[config.mk]
export PLATFORM = asap7
export DESIGN_NAME = prbs_word_gen_flat
export DESIGN_NICKNAME = d
export VERILOG_FILES = /design/src/rtl/prbs_word_gen_if.sv /design/src/rtl/prbs_word_gen.sv /design/src/flat_wrapper.sv
export SDC_FILE = /design/constraint.sdc
export NUM_CORES = 1
export LEC_CHECK = 0
export ABC_CLOCK_PERIOD_IN_PS = 480
export BUFFER_PORTS_ARGS = -buffer_cell BUFx4_ASAP7_75t_R
export CAP_MARGIN = 15
export CORE_ASPECT_RATIO = 1.4
export CORE_MARGIN = 3
export CORE_UTILIZATION = 55
export CORNER = BC
export DETAILED_ROUTE_END_ITERATION = 16
export GPL_TIMING_DRIVEN = 1
export HOLD_SLACK_MARGIN = 5.0
export PLACE_DENSITY_LB_ADDON = 0.1
export SLEW_MARGIN = 0
export SYNTH_ARGS = -nofsm -noshare
export SYNTH_HDL_FRONTEND = slang
export SYNTH_SLANG_ARGS = --single-unit
[constraint.sdc]
# times in ps, capacitances in fF
create_clock -name clk -period 480 [get_ports clk]
set_input_delay 96 -clock clk [delete_from_list [all_inputs] [get_ports clk]]
set_output_delay 96 -clock clk [all_outputs]
set_load 1 [all_outputs]
[src/rtl/prbs_word_gen_if.sv]
// rtl/prbs_word_gen_if.sv - control and word-stream bundle of the PRBS word generator
interface prbs_word_gen_if #(
   parameter int WORDWIDTH = 16,
   parameter int CNTWIDTH  = 32
);
   logic                 enable;
   logic [1:0]           mode;
   logic [WORDWIDTH-1:0] fixed_pattern;
   logic [6:0]           seed;
   logic                 seed_load;
   logic                 err_inj;
   logic [WORDWIDTH-1:0] word_out;
   logic                 word_valid;
   logic [CNTWIDTH-1:0]  word_cnt;
   logic [CNTWIDTH-1:0]  err_cnt;

   modport master (
      output enable, mode, fixed_pattern, seed, seed_load, err_inj,
      input  word_out, word_valid, word_cnt, err_cnt
   );

   modport slave (
      input  enable, mode, fixed_pattern, seed, seed_load, err_inj,
      output word_out, word_valid, word_cnt, err_cnt
   );
endinterface

[src/rtl/prbs_word_gen.sv]
// rtl/prbs_word_gen.sv - parallel PRBS7/fixed/counter/alternating word source with error injection
module prbs_word_gen #(
   parameter int WORDWIDTH = 16,
   parameter int CNTWIDTH  = 32
) (
   input  logic            clk,
   input  logic            rst,
   prbs_word_gen_if.slave  bus
);
   localparam logic [6:0]           LFSR_INIT = 7'h7F;
   localparam logic [WORDWIDTH-1:0] PAT_ONE   = WORDWIDTH'(1);
   localparam logic [CNTWIDTH-1:0]  CNT_ONE   = CNTWIDTH'(1);

   typedef enum logic [1:0] {
      MODE_PRBS  = 2'd0,
      MODE_FIXED = 2'd1,
      MODE_COUNT = 2'd2,
      MODE_ALT   = 2'd3
   } mode_e;

   logic [WORDWIDTH-1:0] word_q, word_d;
   logic                 valid_q, valid_d;
   logic [6:0]           lfsr_q, lfsr_d;
   logic [WORDWIDTH-1:0] pat_q, pat_d;
   logic                 alt_q, alt_d;
   logic                 pend_q, pend_d;
   logic [CNTWIDTH-1:0]  wcnt_q, wcnt_d;
   logic [CNTWIDTH-1:0]  ecnt_q, ecnt_d;

   logic [6:0]           prbs_state;
   logic [WORDWIDTH-1:0] prbs_word;
   logic                 prbs_fb;
   logic [WORDWIDTH-1:0] alt_base;
   logic [WORDWIDTH-1:0] pattern_word;
   logic                 produce;
   logic                 inject;
   mode_e                mode_sel;

   // WORDWIDTH serial LFSR steps unrolled; first feedback bit lands in the MSB
   always_comb begin
      prbs_state = lfsr_q;
      prbs_word  = '0;
      prbs_fb    = 1'b0;
      for (int i = WORDWIDTH - 1; i >= 0; i--) begin
         prbs_fb      = prbs_state[6] ^ prbs_state[5];
         prbs_word[i] = prbs_fb;
         prbs_state   = {prbs_state[5:0], prbs_fb};
      end
   end

   always_comb begin
      alt_base = '0;
      for (int i = 0; i < WORDWIDTH; i++) begin
         alt_base[i] = (i % 2) == 1;
      end
   end

   assign mode_sel = mode_e'(bus.mode);
   assign produce  = bus.enable & ~bus.seed_load;
   assign inject   = produce & (pend_q | bus.err_inj);

   always_comb begin
      pattern_word = prbs_word;
      case (mode_sel)
         MODE_PRBS:  pattern_word = prbs_word;
         MODE_FIXED: pattern_word = bus.fixed_pattern;
         MODE_COUNT: pattern_word = pat_q;
         MODE_ALT:   pattern_word = alt_q ? ~alt_base : alt_base;
         default:    pattern_word = prbs_word;
      endcase
   end

   always_comb begin
      word_d  = word_q;
      valid_d = 1'b0;
      lfsr_d  = lfsr_q;
      pat_d   = pat_q;
      alt_d   = alt_q;
      pend_d  = pend_q;
      wcnt_d  = wcnt_q;
      ecnt_d  = ecnt_q;

      // all-zero seed would lock the LFSR, so it falls back to the reset state
      if (bus.seed_load) begin
         lfsr_d = (bus.seed == 7'h00) ? LFSR_INIT : bus.seed;
      end

      if (produce) begin
         valid_d = 1'b1;
         word_d  = inject ? (pattern_word ^ PAT_ONE) : pattern_word;
         wcnt_d  = wcnt_q + CNT_ONE;
         case (mode_sel)
            MODE_PRBS:  lfsr_d = prbs_state;
            MODE_COUNT: pat_d  = pat_q + PAT_ONE;
            MODE_ALT:   alt_d  = ~alt_q;
            default:    ;
         endcase
      end

      if (inject) begin
         pend_d = 1'b0;
         ecnt_d = ecnt_q + CNT_ONE;
      end else if (bus.err_inj) begin
         pend_d = 1'b1;
      end
   end

   always_ff @(posedge clk or posedge rst) begin
      if (rst) begin
         word_q  <= '0;
         valid_q <= 1'b0;
         lfsr_q  <= LFSR_INIT;
         pat_q   <= '0;
         alt_q   <= 1'b0;
         pend_q  <= 1'b0;
         wcnt_q  <= '0;
         ecnt_q  <= '0;
      end else begin
         word_q  <= word_d;
         valid_q <= valid_d;
         lfsr_q  <= lfsr_d;
         pat_q   <= pat_d;
         alt_q   <= alt_d;
         pend_q  <= pend_d;
         wcnt_q  <= wcnt_d;
         ecnt_q  <= ecnt_d;
      end
   end

   assign bus.word_out   = word_q;
   assign bus.word_valid = valid_q;
   assign bus.word_cnt   = wcnt_q;
   assign bus.err_cnt    = ecnt_q;
endmodule

[src/flat_wrapper.sv]
// flat-port wrapper written by rule: the top's interface ports become plain ports
module prbs_word_gen_flat 
#(
   parameter int WORDWIDTH = 16,
   parameter int CNTWIDTH  = 32
)
  (clk, rst, bus_enable, bus_mode, bus_fixed_pattern, bus_seed, bus_seed_load, bus_err_inj, bus_word_out, bus_word_valid, bus_word_cnt, bus_err_cnt);
  prbs_word_gen_if #(.WORDWIDTH(WORDWIDTH), .CNTWIDTH(CNTWIDTH)) bus_i ();
  input  logic clk;
  input  logic rst;
  input wire logic [$bits(bus_i.enable)-1:0] bus_enable;
  input wire logic [$bits(bus_i.mode)-1:0] bus_mode;
  input wire logic [$bits(bus_i.fixed_pattern)-1:0] bus_fixed_pattern;
  input wire logic [$bits(bus_i.seed)-1:0] bus_seed;
  input wire logic [$bits(bus_i.seed_load)-1:0] bus_seed_load;
  input wire logic [$bits(bus_i.err_inj)-1:0] bus_err_inj;
  output wire logic [$bits(bus_i.word_out)-1:0] bus_word_out;
  output wire logic [$bits(bus_i.word_valid)-1:0] bus_word_valid;
  output wire logic [$bits(bus_i.word_cnt)-1:0] bus_word_cnt;
  output wire logic [$bits(bus_i.err_cnt)-1:0] bus_err_cnt;
  assign bus_i.enable = bus_enable;
  assign bus_i.mode = bus_mode;
  assign bus_i.fixed_pattern = bus_fixed_pattern;
  assign bus_i.seed = bus_seed;
  assign bus_i.seed_load = bus_seed_load;
  assign bus_i.err_inj = bus_err_inj;
  assign bus_word_out = bus_i.word_out;
  assign bus_word_valid = bus_i.word_valid;
  assign bus_word_cnt = bus_i.word_cnt;
  assign bus_err_cnt = bus_i.err_cnt;
  prbs_word_gen #(.WORDWIDTH(WORDWIDTH), .CNTWIDTH(CNTWIDTH)) u_core (.clk(clk), .rst(rst), .bus(bus_i));
endmodule
== Word-level counts from Yosys, hierarchy flattened ==
Index checks and enable logic that the tools add are counted.

* Output and inout port bits: 81
* Flip-flop bits (word level): 106
* Input bits: 30

* Eq/ne operators: 3
* Muxes and demuxes: 10
* Bitwise operators: 22
* Reduce and logical (&&, ||, !) cells: 5
* Add/sub/neg operators: 3

{| class="wikitable"
|+ Operators by type and width
! cell !! number
|-
| adder 32 x 1 -> 32 bit (second input constant) || 2
|-
| one-hot mux 16 bit (4 select lines) || 1
|-
| two-way mux 7 bit || 4
|-
| adder 16 x 1 -> 16 bit (second input constant) || 1
|-
| two-way mux 16 bit || 1
|-
| XOR 1 bit || 16
|-
| zero test 7 bit || 1
|-
| equality test 2 bit (second input constant) || 2
|-
| two-way mux 1 bit || 4
|-
| AND reduction 2 bit || 2
|-
| inverter 1 bit || 3
|-
| AND 1 bit || 2
|-
| equality test 2 x 1 -> 1 bit (second input constant) || 1
|-
| zero test 2 bit || 1
|-
| nonzero test 2 bit || 1
|-
| OR 1 bit || 1
|}

== Depth between registers and ports, before layout ==
Gate-level depths: netlist of run 1.

* Word-level depth: 6
* Mapped depth: 8
* Gate-level depth less buffers: 6

== Worst setup path after synthesis of run 1 ==
No wires, ideal clock.

* Kind: in2reg
* Start: in bus_mode[1]
* End: reg u_core.pat_q[15]
* Setup time: 14.7 ps
* Stages on the path: 6
* Slack: 198.6 ps
* Required time: 465.3 ps
* Arrival time: 266.8 ps
* Path through: BUFx6f INVx4 OR5x1 OR5x1 OR5x1 XOR2x2

* Word-level cells in the longest chain between the ends: 2

{| class="wikitable"
|+ Ends and longest elaborated chain
! element !! RTL line !! RTL
|-
| start, declared || flat_wrapper.sv:12 || <nowiki>input wire logic [$bits(bus_i.mode)-1:0] bus_mode;</nowiki>
|-
| equality test 2 bit || prbs_word_gen.sv:92 || <nowiki>case (mode_sel)</nowiki>
|-
| AND reduction 2 bit (no line) || n/a ||
|-
| end signal, assigned || prbs_word_gen.sv:122 || <nowiki>pat_q <= pat_d;</nowiki>
|-
| end, declared || prbs_word_gen.sv:24 || <nowiki>logic [WORDWIDTH-1:0] pat_q, pat_d;</nowiki>
|}

Every way passes these cells.
A chain may end at the register's enable or synchronous reset.

== Worst setup path in the final report of run 1 ==
* Start: in bus_seed_load
* End: reg u_core.word_q[7], in the netlist u_core.bus.word_out[7]

* Word-level cells in the longest chain between the ends: 2

{| class="wikitable"
|+ Ends and longest elaborated chain
! element !! RTL line !! RTL
|-
| start, declared || flat_wrapper.sv:15 || <nowiki>input wire logic [$bits(bus_i.seed_load)-1:0] bus_seed_load;</nowiki>
|-
| inverter 1 bit || prbs_word_gen.sv:59 || <nowiki>assign produce = bus.enable & ~bus.seed_load;</nowiki>
|-
| AND 1 bit || prbs_word_gen.sv:59 ||
|-
| end signal, assigned || prbs_word_gen.sv:119 || <nowiki>word_q <= word_d;</nowiki>
|-
| end, declared || prbs_word_gen.sv:21 || <nowiki>logic [WORDWIDTH-1:0] word_q, word_d;</nowiki>
|}

Every way passes these cells.

==> impl_metrics.toml, run 1 <==
[yosys]
synth_seq_cells = 106
seq_area_frac_synth_pct = 47.9
yosysTopAreaCell = "DFFASRHQNx1"
synth_cells = 545
syn_area_per_cell_um2 = 0.154
synth.area.top_cells = "DFFASRHQNx1, XNOR2x2, INVx1, OR3x1, OR4x1"
synthDistinctLibCells = 34
synth_top_area_share_pct = 47.9
syn-cell-area_um2 = 84.0
ys_warn_count = 1

[worst_setup_path]
endpoint_kind = "flop"
r2r_slack_ps = 228
cp.required_ps = 524
crit_fanout = 20
r2r_cells = 5
critPathLaunch = "bus_seed_load"
endpoint = "u_core.bus.word_out[7]"
startpoint_type = "primary input"
cp.arrival_ps = 332
rr_endpoint = "u_core.pat_q[15]"
critical_path_class = "in2reg"
reg2reg_from = "u_core.pat_q[0]"

[cts]
postCtsHoldBufs = 0
cts_root_buf = "BUFx4"
cts_tree = "done"
cts_setup_buffers = 0
cts.clk_slew.worst_paths_ps = 22
cts_resized = 0
numCtsBuffers = 9
clkSinkCount = 106
htreeDepth = 3
clk_latency_ps = 51
cts_buffer_depth = 2

[global_route]
first_global_vias = 5378
overflow = 0
grt_use_total_pct = 6.80
grt_pass1_wl_um = 2940
grt_max_degree = 63

[die]
io_pins = 111
rows = 53
die_y_um = 20.6
start_util_pct = 56.6
dieArea_um2 = 339
dieWidth_um = 16.4
design.core.area_um2 = 148

[drt]
drc = 0
wl_m3_um = 1060
routed_wirelength_um = 1940
wl_per_cell_um = 2.24
m4_length_um = 212
viasPerCell = 6.63
postRouteAntennaNets = 0
dr.pass1.iters = 4
vias = 5743
m2Wirelength_um = 573
drt-initial-drc-count = 175

[job]
drv_cap = 0

[sta]
finalSetupViolCount = 0
finalHoldViolCount = 0
max_slew_margin_pct = 47.5
fin_skew_ps = 4.06
finalCritPeriodShare_pct = 59.9
slew_violations = 0
whs_ps = 44.6
fin_crit_ps = 287
tns_ps = 0
rsz0062_at_grt = "no"
max_freq_mhz = 3480
timing.final.ws_setup_ps = 193
tightest_slew_ps = 168

[finish]
diodes = 0
nFillCells = 774
drive_above_1_share_pct = 36.1
area_delta_synth_final_pct = 23.2
final_cell_count_no_fill = 866
design_area_um2 = 103
final_nets = 785

[worst_hold_path]
min_from = "u_core.bus.word_out[10]"
hold_class = "reg2reg"

[placement]
dp.cells = 850
place_congestion = 0.555
place_area_um2 = 102
detailedPlace.worstSlack_ps = 146
portBuffers = 110
post-dp-hpwl_um = 1590

[power_and_ir_drop]
ir_worst_vdd_mv = 4.02
p_per_area_mw_per_mm2 = 8890
p_leak_nw = 54.8

[run_status]
status = "completed"
-- worst max-delay path: stages --
cell	delay [ps]
BUFx4	25
INVx1	23
NAND2x1	30
INVx1	67
OAI21x1	35
AO221x1	29
AO32x1	21
-- metal layers --
layer | GRT usage, % | up-vias
M4 | 3.22 | 83
M6 | 0 | 0
M7 | 0 | -
M2 | 11.9 | 3201
M3 | 15.3 | 359
M1 | - | 2098
M5 | 2.50 | 2
-- cell type report --
cell class	count	area (um^2)	share of cell area (%)
clock buffer	11	1.33	1.28
inverter	99	4.42	4.27
clock inverter	5	0.437	0.423
tie	106	4.64	4.48
timing repair buffer	111	11.4	11.0
multi-input combinational	322	38.0	36.7
sequential	106	40.2	38.8
tap	106	3.09	2.99
-- cells in the mapped netlist --
| cell type | number |
|---|---|
| BUFx2 | 13 |
| OA21x2 | 16 |
| AOI21x1 | 5 |
| BUFx3 | 3 |
| NOR2x1 | 20 |
| INVx4 | 1 |
| NAND2x1 | 9 |
| AO32x1 | 1 |
| DFFASRHQNx1 | 106 |
| AO211x2 | 1 |
| AND4x1 | 1 |
| OR2x2 | 15 |
| OAI22x1 | 2 |
| OA211x2 | 3 |
| OR5x1 | 14 |
| AND2x2 | 19 |
| OA22x2 | 1 |
| BUFx6f | 1 |
| INVx1 | 97 |
| AND5x1 | 3 |
| XNOR2x2 | 71 |
| XNOR2x1 | 4 |
| AO22x1 | 3 |
| AO21x1 | 14 |
| INVx3 | 1 |
| AO221x1 | 10 |
| XOR2x2 | 17 |
| OR3x1 | 43 |
| NOR3x1 | 3 |
| AND3x1 | 8 |
| AO222x2 | 1 |
| OAI21x1 | 9 |
| OR4x1 | 29 |
| TIEHIx1 | 1 |
-- metrics by stage --
step | power, mW | utilization (%)
6_report | 0.919 | 69.7
5_1_grt | 0.949 | 69.7
3_3_place_gp | 0.735 | 68.5
3_5_place_dp | 0.739 | 68.5
4_1_cts | 0.924 | 69.7
2_1_floorplan | 0.625 | -
-- power by group --
group,internal (mW),switching (mW),leakage (nW),total (mW)
combinational,0.191,0.126,40.9,0.318
sequential,0.351,0.0601,12.4,0.411
clock,0.0757,0.115,1.39,0.191
-- sequential cells by signal (all words and copies together), names as in the netlist --
register and flops:
u_core.bus.word_out 16, u_core.lfsr_q 7, u_core.pat_q 16, u_core.bus.word_cnt 32, u_core.alt_q 1, u_core.bus.err_cnt 32
u_core.bus.word_valid 1, u_core.pend_q 1
-- logic make-up after synthesis --
group,count (synthesis),share of synthesized area (%)
DFF,106,47.9
other,1,0.0521
AOI/OAI and AO/OA,66,9.12
xor gates and xnor gates,92,17.6
buffers and inverters,116,6.86
and+or+nand+nor,164,18.5
-- worst min-delay path by stage --
stage	to	slack (ps)	depth (start not counted)
global placement	u_core.bus.word_out[14]	44	1
CTS	u_core.bus.word_out[10]	44	1
detailed placement	u_core.bus.word_out[10]	44	1
global route	u_core.bus.word_out[10]	45	1
floorplan	u_core.bus.word_out[10]	38	1
finish	u_core.bus.word_out[10]	45	1
-- layout by cell type (no fill, tap or decap) --
| cell type | netlist | routed |
|---|---|---|
| AND2x2 | 19 | 19 |
| AND3x1 | 8 | 8 |
| AND4x1 | 1 | 1 |
| AND5x1 | 3 | 3 |
| AO211x2 | 1 | 1 |
| AO21x1 | 14 | 14 |
| AO221x1 | 10 | 10 |
| AO222x2 | 1 | 1 |
| AO22x1 | 3 | 3 |
| AO32x1 | 1 | 1 |
| AOI21x1 | 5 | 5 |
| BUFx12 | 0 | 1 |
| BUFx4 | 0 | 119 |
| BUFx6f | 1 | 1 |
| BUFx8 | 0 | 1 |
| DFFASRHQNx1 | 106 | 106 |
| INVx1 | 97 | 96 |
| INVx2 | 0 | 1 |
| INVx3 | 1 | 3 |
| INVx4 | 1 | 2 |
| INVx5 | 0 | 2 |
| NAND2x1 | 9 | 9 |
| NOR2x1 | 20 | 20 |
| NOR3x1 | 3 | 3 |
| OA211x2 | 3 | 3 |
| OA21x2 | 16 | 16 |
| OA22x2 | 1 | 1 |
| OAI21x1 | 9 | 9 |
| OAI22x1 | 2 | 2 |
| OR2x2 | 15 | 15 |
| OR3x1 | 43 | 43 |
| OR4x1 | 29 | 29 |
| OR5x1 | 14 | 14 |
| TIEHIx1 | 1 | 106 |
| XNOR2x1 | 4 | 4 |
| XNOR2x2 | 71 | 71 |
| XOR2x2 | 17 | 17 |
No activity file was read; power rests on OpenSTA's default activity.
==> run 2, diff against run 1 <==
--- a/config.mk
+++ b/config.mk
@@ -5,7 +5,7 @@
 export SDC_FILE = /design/constraint.sdc
 export NUM_CORES = 1
 export LEC_CHECK = 0
-export ABC_CLOCK_PERIOD_IN_PS = 480
+export ABC_CLOCK_PERIOD_IN_PS = 270
 export BUFFER_PORTS_ARGS = -buffer_cell BUFx4_ASAP7_75t_R
 export CAP_MARGIN = 15
 export CORE_ASPECT_RATIO = 1.4
==> constraint.sdc (replaced) <==
# times in ps, capacitances in fF
create_clock -name clk -period 270 [get_ports clk]
set_input_delay 54 -clock clk [delete_from_list [all_inputs] [get_ports clk]]
set_output_delay 54 -clock clk [all_outputs]
set_load 1 [all_outputs]
==> run 2 against run 1 <==
Register-to-register slack worse by 190 ps. Sequential power up 77%. Global-route usage about the same. First-iteration DRC count up 2.3%. Die area unchanged. Worst setup slack worse by 160 ps. Total power up 79%. Combinational power up 78%. Sequential cell count unchanged. Critical path depth down 2. Clock skew up 0.38 ps. Sequential share of layout area down 0.31 points. Critical endpoint is now u_core.pat_q[15]. Largest power group unchanged.
==> impl_metrics.toml, run 2 (same netlist as run 1, synthesis figures left out) <==
[run_status]
status = "completed"

[drt]
routed_wirelength_um = 1910
dr.pass1.iters = 4
drt-initial-drc-count = 179
viasPerCell = 6.54
postRouteAntennaNets = 0
wl_per_cell_um = 2.19
drc = 0
vias = 5719

[cts]
cts.clk_slew.worst_paths_ps = 22
cts_resized = 0
cts_setup_buffers = 0
cts_buffer_depth = 2
postCtsHoldBufs = 0
cts_tree = "done"
clk_latency_ps = 50
cts_root_buf = "BUFx4"
htreeDepth = 3
clkSinkCount = 106
numCtsBuffers = 9

[sta]
max_slew_margin_pct = 69.0
tns_ps = 0
finalCritPeriodShare_pct = 87.3
tightest_slew_ps = 99.1
fin_crit_ps = 236
whs_ps = 26.0
fin_skew_ps = 4.43
rsz0062_at_grt = "no"
slew_violations = 0
finalHoldViolCount = 0
max_freq_mhz = 4240
finalSetupViolCount = 0

[finish]
design_area_um2 = 104
nFillCells = 807
fin_util_pct = 70.3
diodes = 0
area_delta_synth_final_pct = 24.2
mostFrequentLayoutCells = "BUFx4, DFFASRHQNx1, TIEHIx1"
final_common_cell = "BUFx4"
final_cell_count_no_fill = 874
drive_above_1_share_pct = 36.7
final_nets = 793

[global_route]
grt_max_degree = 44
overflow = 0
first_global_vias = 5371
grt_pass1_wl_um = 2950
grt_use_total_pct = 6.79

[worst_setup_path]
critical_path_class = "reg2reg"
r2r_cells = 5
cp.required_ps = 308
cp.arrival_ps = 273
crit_fanout = 5
startpoint_type = "flop"
endpoint_kind = "flop"

[die]
die_y_um = 20.6
dieArea_um2 = 339
dieWidth_um = 16.4
design.core.area_um2 = 148
io_pins = 111
start_util_pct = 56.6
rows = 53

[placement]
dp.cells = 858
place_area_um2 = 102
portBuffers = 110
post-dp-hpwl_um = 1580
place_congestion = 0.563

[worst_hold_path]
hold_class = "in2async"

[power_and_ir_drop]
p_per_area_mw_per_mm2 = 15800
ir_worst_vdd_mv = 5.70
p_leak_nw = 55.6

[job]
drv_cap = 0
-- run 2: worst max-delay path, cell delays in order (launching register included) --
cell and delay, ps:
DFFASRHQNx1 54, OR3x1 26, OR5x1 36, OR5x1 44, OR5x1 37, XOR2x2 25
-- run 2: area by class of cell --
| class | count | area (um^2) | share of cell area (%) |
|---|---|---|---|
| Timing Repair Buffer | 119 | 12.1 | 11.6 |
| Tap cell | 106 | 3.09 | 2.96 |
| Multi-Input combinational cell | 322 | 38.0 | 36.4 |
| Clock buffer | 14 | 1.71 | 1.64 |
| Tie cell | 106 | 4.64 | 4.45 |
| Inverter | 99 | 4.42 | 4.24 |
| Sequential cell | 106 | 40.2 | 38.5 |
| Clock inverter | 2 | 0.190 | 0.182 |
-- run 2: path summary, 6_finish.rpt --
path,startpoint,endpoint,slack [ps]
hold reg to reg,u_core.bus.word_out[14],u_core.bus.word_out[14],40
setup reg to reg,u_core.pat_q[0],u_core.pat_q[15],34
setup / recovery,u_core.pat_q[0],u_core.pat_q[15],34
hold / removal,rst,u_core.alt_q,26
max in group asynchronous,rst,u_core.bus.word_cnt[31],167
min in group clk,bus_seed[0],u_core.lfsr_q[0],33
-- run 2: per-stage QoR --
stage                     setup WS (ps)  power, mW
after CTS                          36.4       1.66
after detailed placement           29.8       1.31
after global placement             31.8       1.30
after global routing               29.3       1.70
final                              34.3       1.65
after floorplan                    30.6       1.11
-- run 2: routing by layer --
layer / part of all wire, % / routed length [um] / vias to the layer above / track usage [%]
M1: - / - / 2113 / -
M2: 30 / 578 / 3217 / 12.4
M3: 54 / 1040 / 305 / 15.0
M4: 11 / 212 / 84 / 3.29
M5: 4.1 / 79 / 0 / 2.14
M6: 0 / 0 / 0 / 0
M7: 0 / 0 / - / 0
-- run 2: power breakdown --
group	internal, mW	total, mW	switching, mW
sequential	0.623	0.727	0.104
combinational	0.342	0.565	0.223
clock	0.161	0.357	0.195
==> run 3, diff against run 2 <==
--- a/config.mk
+++ b/config.mk
@@ -15,7 +15,7 @@
 export DETAILED_ROUTE_END_ITERATION = 16
 export GPL_TIMING_DRIVEN = 1
 export HOLD_SLACK_MARGIN = 5.0
-export PLACE_DENSITY_LB_ADDON = 0.1
+export PLACE_DENSITY = 0.87
 export SLEW_MARGIN = 0
 export SYNTH_ARGS = -nofsm -noshare
 export SYNTH_HDL_FRONTEND = slang
==> run 3 against run 2 <==
First-iteration DRC count down 50%. Sequential share of layout area up 0.076 points. Clock power down 9.2%. Non-clock buffer count unchanged. Clock-buffer cell count down 1. Register-to-register slack worse by 3 ps. Die area unchanged. Final area down 0.20%. Global-route usage about the same. Sequential cell count unchanged.
==> impl_metrics.toml, run 3 (same netlist as run 1, synthesis figures left out) <==
[die]
die_y_um = 20.6
io_pins = 111
dieArea_um2 = 339
dieWidth_um = 16.4
design.core.area_um2 = 148
start_util_pct = 56.6
rows = 53

[sta]
tightest_slew_ps = 139
finalCritPeriodShare_pct = 88.6
fin_crit_ps = 239
timing.final.ws_setup_ps = 30.8
finalSetupViolCount = 0
max_slew_margin_pct = 56.5
max_freq_mhz = 4180
slew_violations = 0
finalHoldViolCount = 0
rsz0062_at_grt = "no"
whs_ps = 18.7
fin_skew_ps = 4.31
tns_ps = 0

[cts]
cts_tree = "done"
cts_setup_buffers = 0
cts_buffer_depth = 2
cts.clk_slew.worst_paths_ps = 23
numCtsBuffers = 9
cts_root_buf = "BUFx4"
htreeDepth = 3
postCtsHoldBufs = 0
clk_latency_ps = 51
cts_resized = 0
clkSinkCount = 106

[power_and_ir_drop]
switchingPower_mw = 0.518
clock_power_share_pct = 20.1
p_per_area_mw_per_mm2 = 15500
ir_worst_vdd_mv = 8.89
p_comb_share_pct = 34.8
seq_power_share_pct = 45.1
p_sw_share_pct = 32.1
p_leak_nw = 55.4
cell_internal_pwr_mw = 1.10

[drt]
vias = 5763
postRouteAntennaNets = 0
dr.pass1.iters = 4
wl_per_cell_um = 2.19
viasPerCell = 6.59
drt-initial-drc-count = 90
routed_wirelength_um = 1920
drc = 0

[global_route]
grt_max_degree = 64
first_global_vias = 5458
grt_use_total_pct = 6.75
grt_pass1_wl_um = 2940
overflow = 0

[finish]
mostFrequentLayoutCells = "BUFx4, DFFASRHQNx1, TIEHIx1"
fin_util_pct = 70.1
area_delta_synth_final_pct = 23.9
final_nets = 793
design_area_um2 = 104
final_common_cell = "BUFx4"
diodes = 0
drive_above_1_share_pct = 36.7

[placement]
place_area_um2 = 102
post-dp-hpwl_um = 1580
place_congestion = 0.557
portBuffers = 110
detailedPlace.worstSlack_ps = 25.9

[worst_setup_path]
worst_path_max_delay_cell = "DFFASRHQNx1"
cp.arrival_ps = 276
endpoint_kind = "flop"
crit_fanout = 10
critical_path_class = "reg2reg"
max_stage_delay_ps = 52
startpoint_type = "flop"
cp_num_buf_inv = 0
crit_family = "simple AND/OR/NAND/NOR gates"
path_cells = "OR3x1 > OR4x1 > OR4x1 > OR4x1 > XNOR2x2"
cp.required_ps = 306
cp_common_cell = "OR4x1"

[job]
drv_cap = 0

[worst_hold_path]
hold_class = "in2async"

[run_status]
status = "completed"
-- run 3: worst register-to-register path, stage delays in order, from the launching register on --
cell and delay [ps]:
DFFASRHQNx1 52, OR3x1 26, OR4x1 39, OR4x1 52
OR4x1 35, XNOR2x2 21
-- run 3: area by class of cell --
type	instances	area [um^2]
inverters	99	4.42
tie cells	106	4.64
well taps	106	3.09
flip-flops and latches	106	40.2
fillers	695	44.3
clock buffers	13	1.41
clock inverters	3	0.277
multi-input cells	322	38.0
repair buffers	119	12.1
-- run 3: final timing paths --
kind	startpoint	end	slack (ps)	depth (start not counted)
max	u_core.bus.word_cnt[1]	u_core.bus.word_cnt[29]	31	5
min	rst	u_core.pat_q[15]	19	2
max reg2reg	u_core.bus.word_cnt[1]	u_core.bus.word_cnt[29]	31	5
min reg2reg	u_core.bus.word_out[14]	u_core.bus.word_out[14]	40	1
max in group asynchronous	rst	u_core.bus.word_cnt[13]	165	3
min in group clk	bus_seed[4]	u_core.lfsr_q[4]	34	4
-- run 3: per-layer routing --
metal  up-vias  routed length [um]  global-route usage [%]  part of all wire, %
M1        2111                   -                       -                    -
M2        3154                 561                    12.3                   29
M3         422                1020                    14.8                   53
M4          74                 263                    3.55                   14
M5           2                  73                    2.04                  3.8
M6           0                   0                       0                    0
M7           -                   0                       0                    0
-- run 3: power groups by stage --
| stage | registers [mW] | logic [mW] | clock network (mW) |
|---|---|---|---|
| 6_report | 0.729 | 0.562 | 0.324 |
| 5_1_grt | 0.735 | 0.589 | 0.344 |
| 4_1_cts | 0.728 | 0.568 | 0.329 |
| 3_5_place_dp | 0.742 | 0.566 | 0 |
| 3_3_place_gp | 0.739 | 0.560 | 0 |
| 2_1_floorplan | 0.724 | 0.384 | 0 |
-- run 3: through the flow --
| step | instances | total power [mW] |
|---|---|---|
| detailed placement | 858 | 1.31 |
| floorplan | 650 | 1.11 |
| CTS | 874 | 1.62 |
| global placement | 858 | 1.30 |
| finish | 874 | 1.61 |
| global route | 874 | 1.67 |
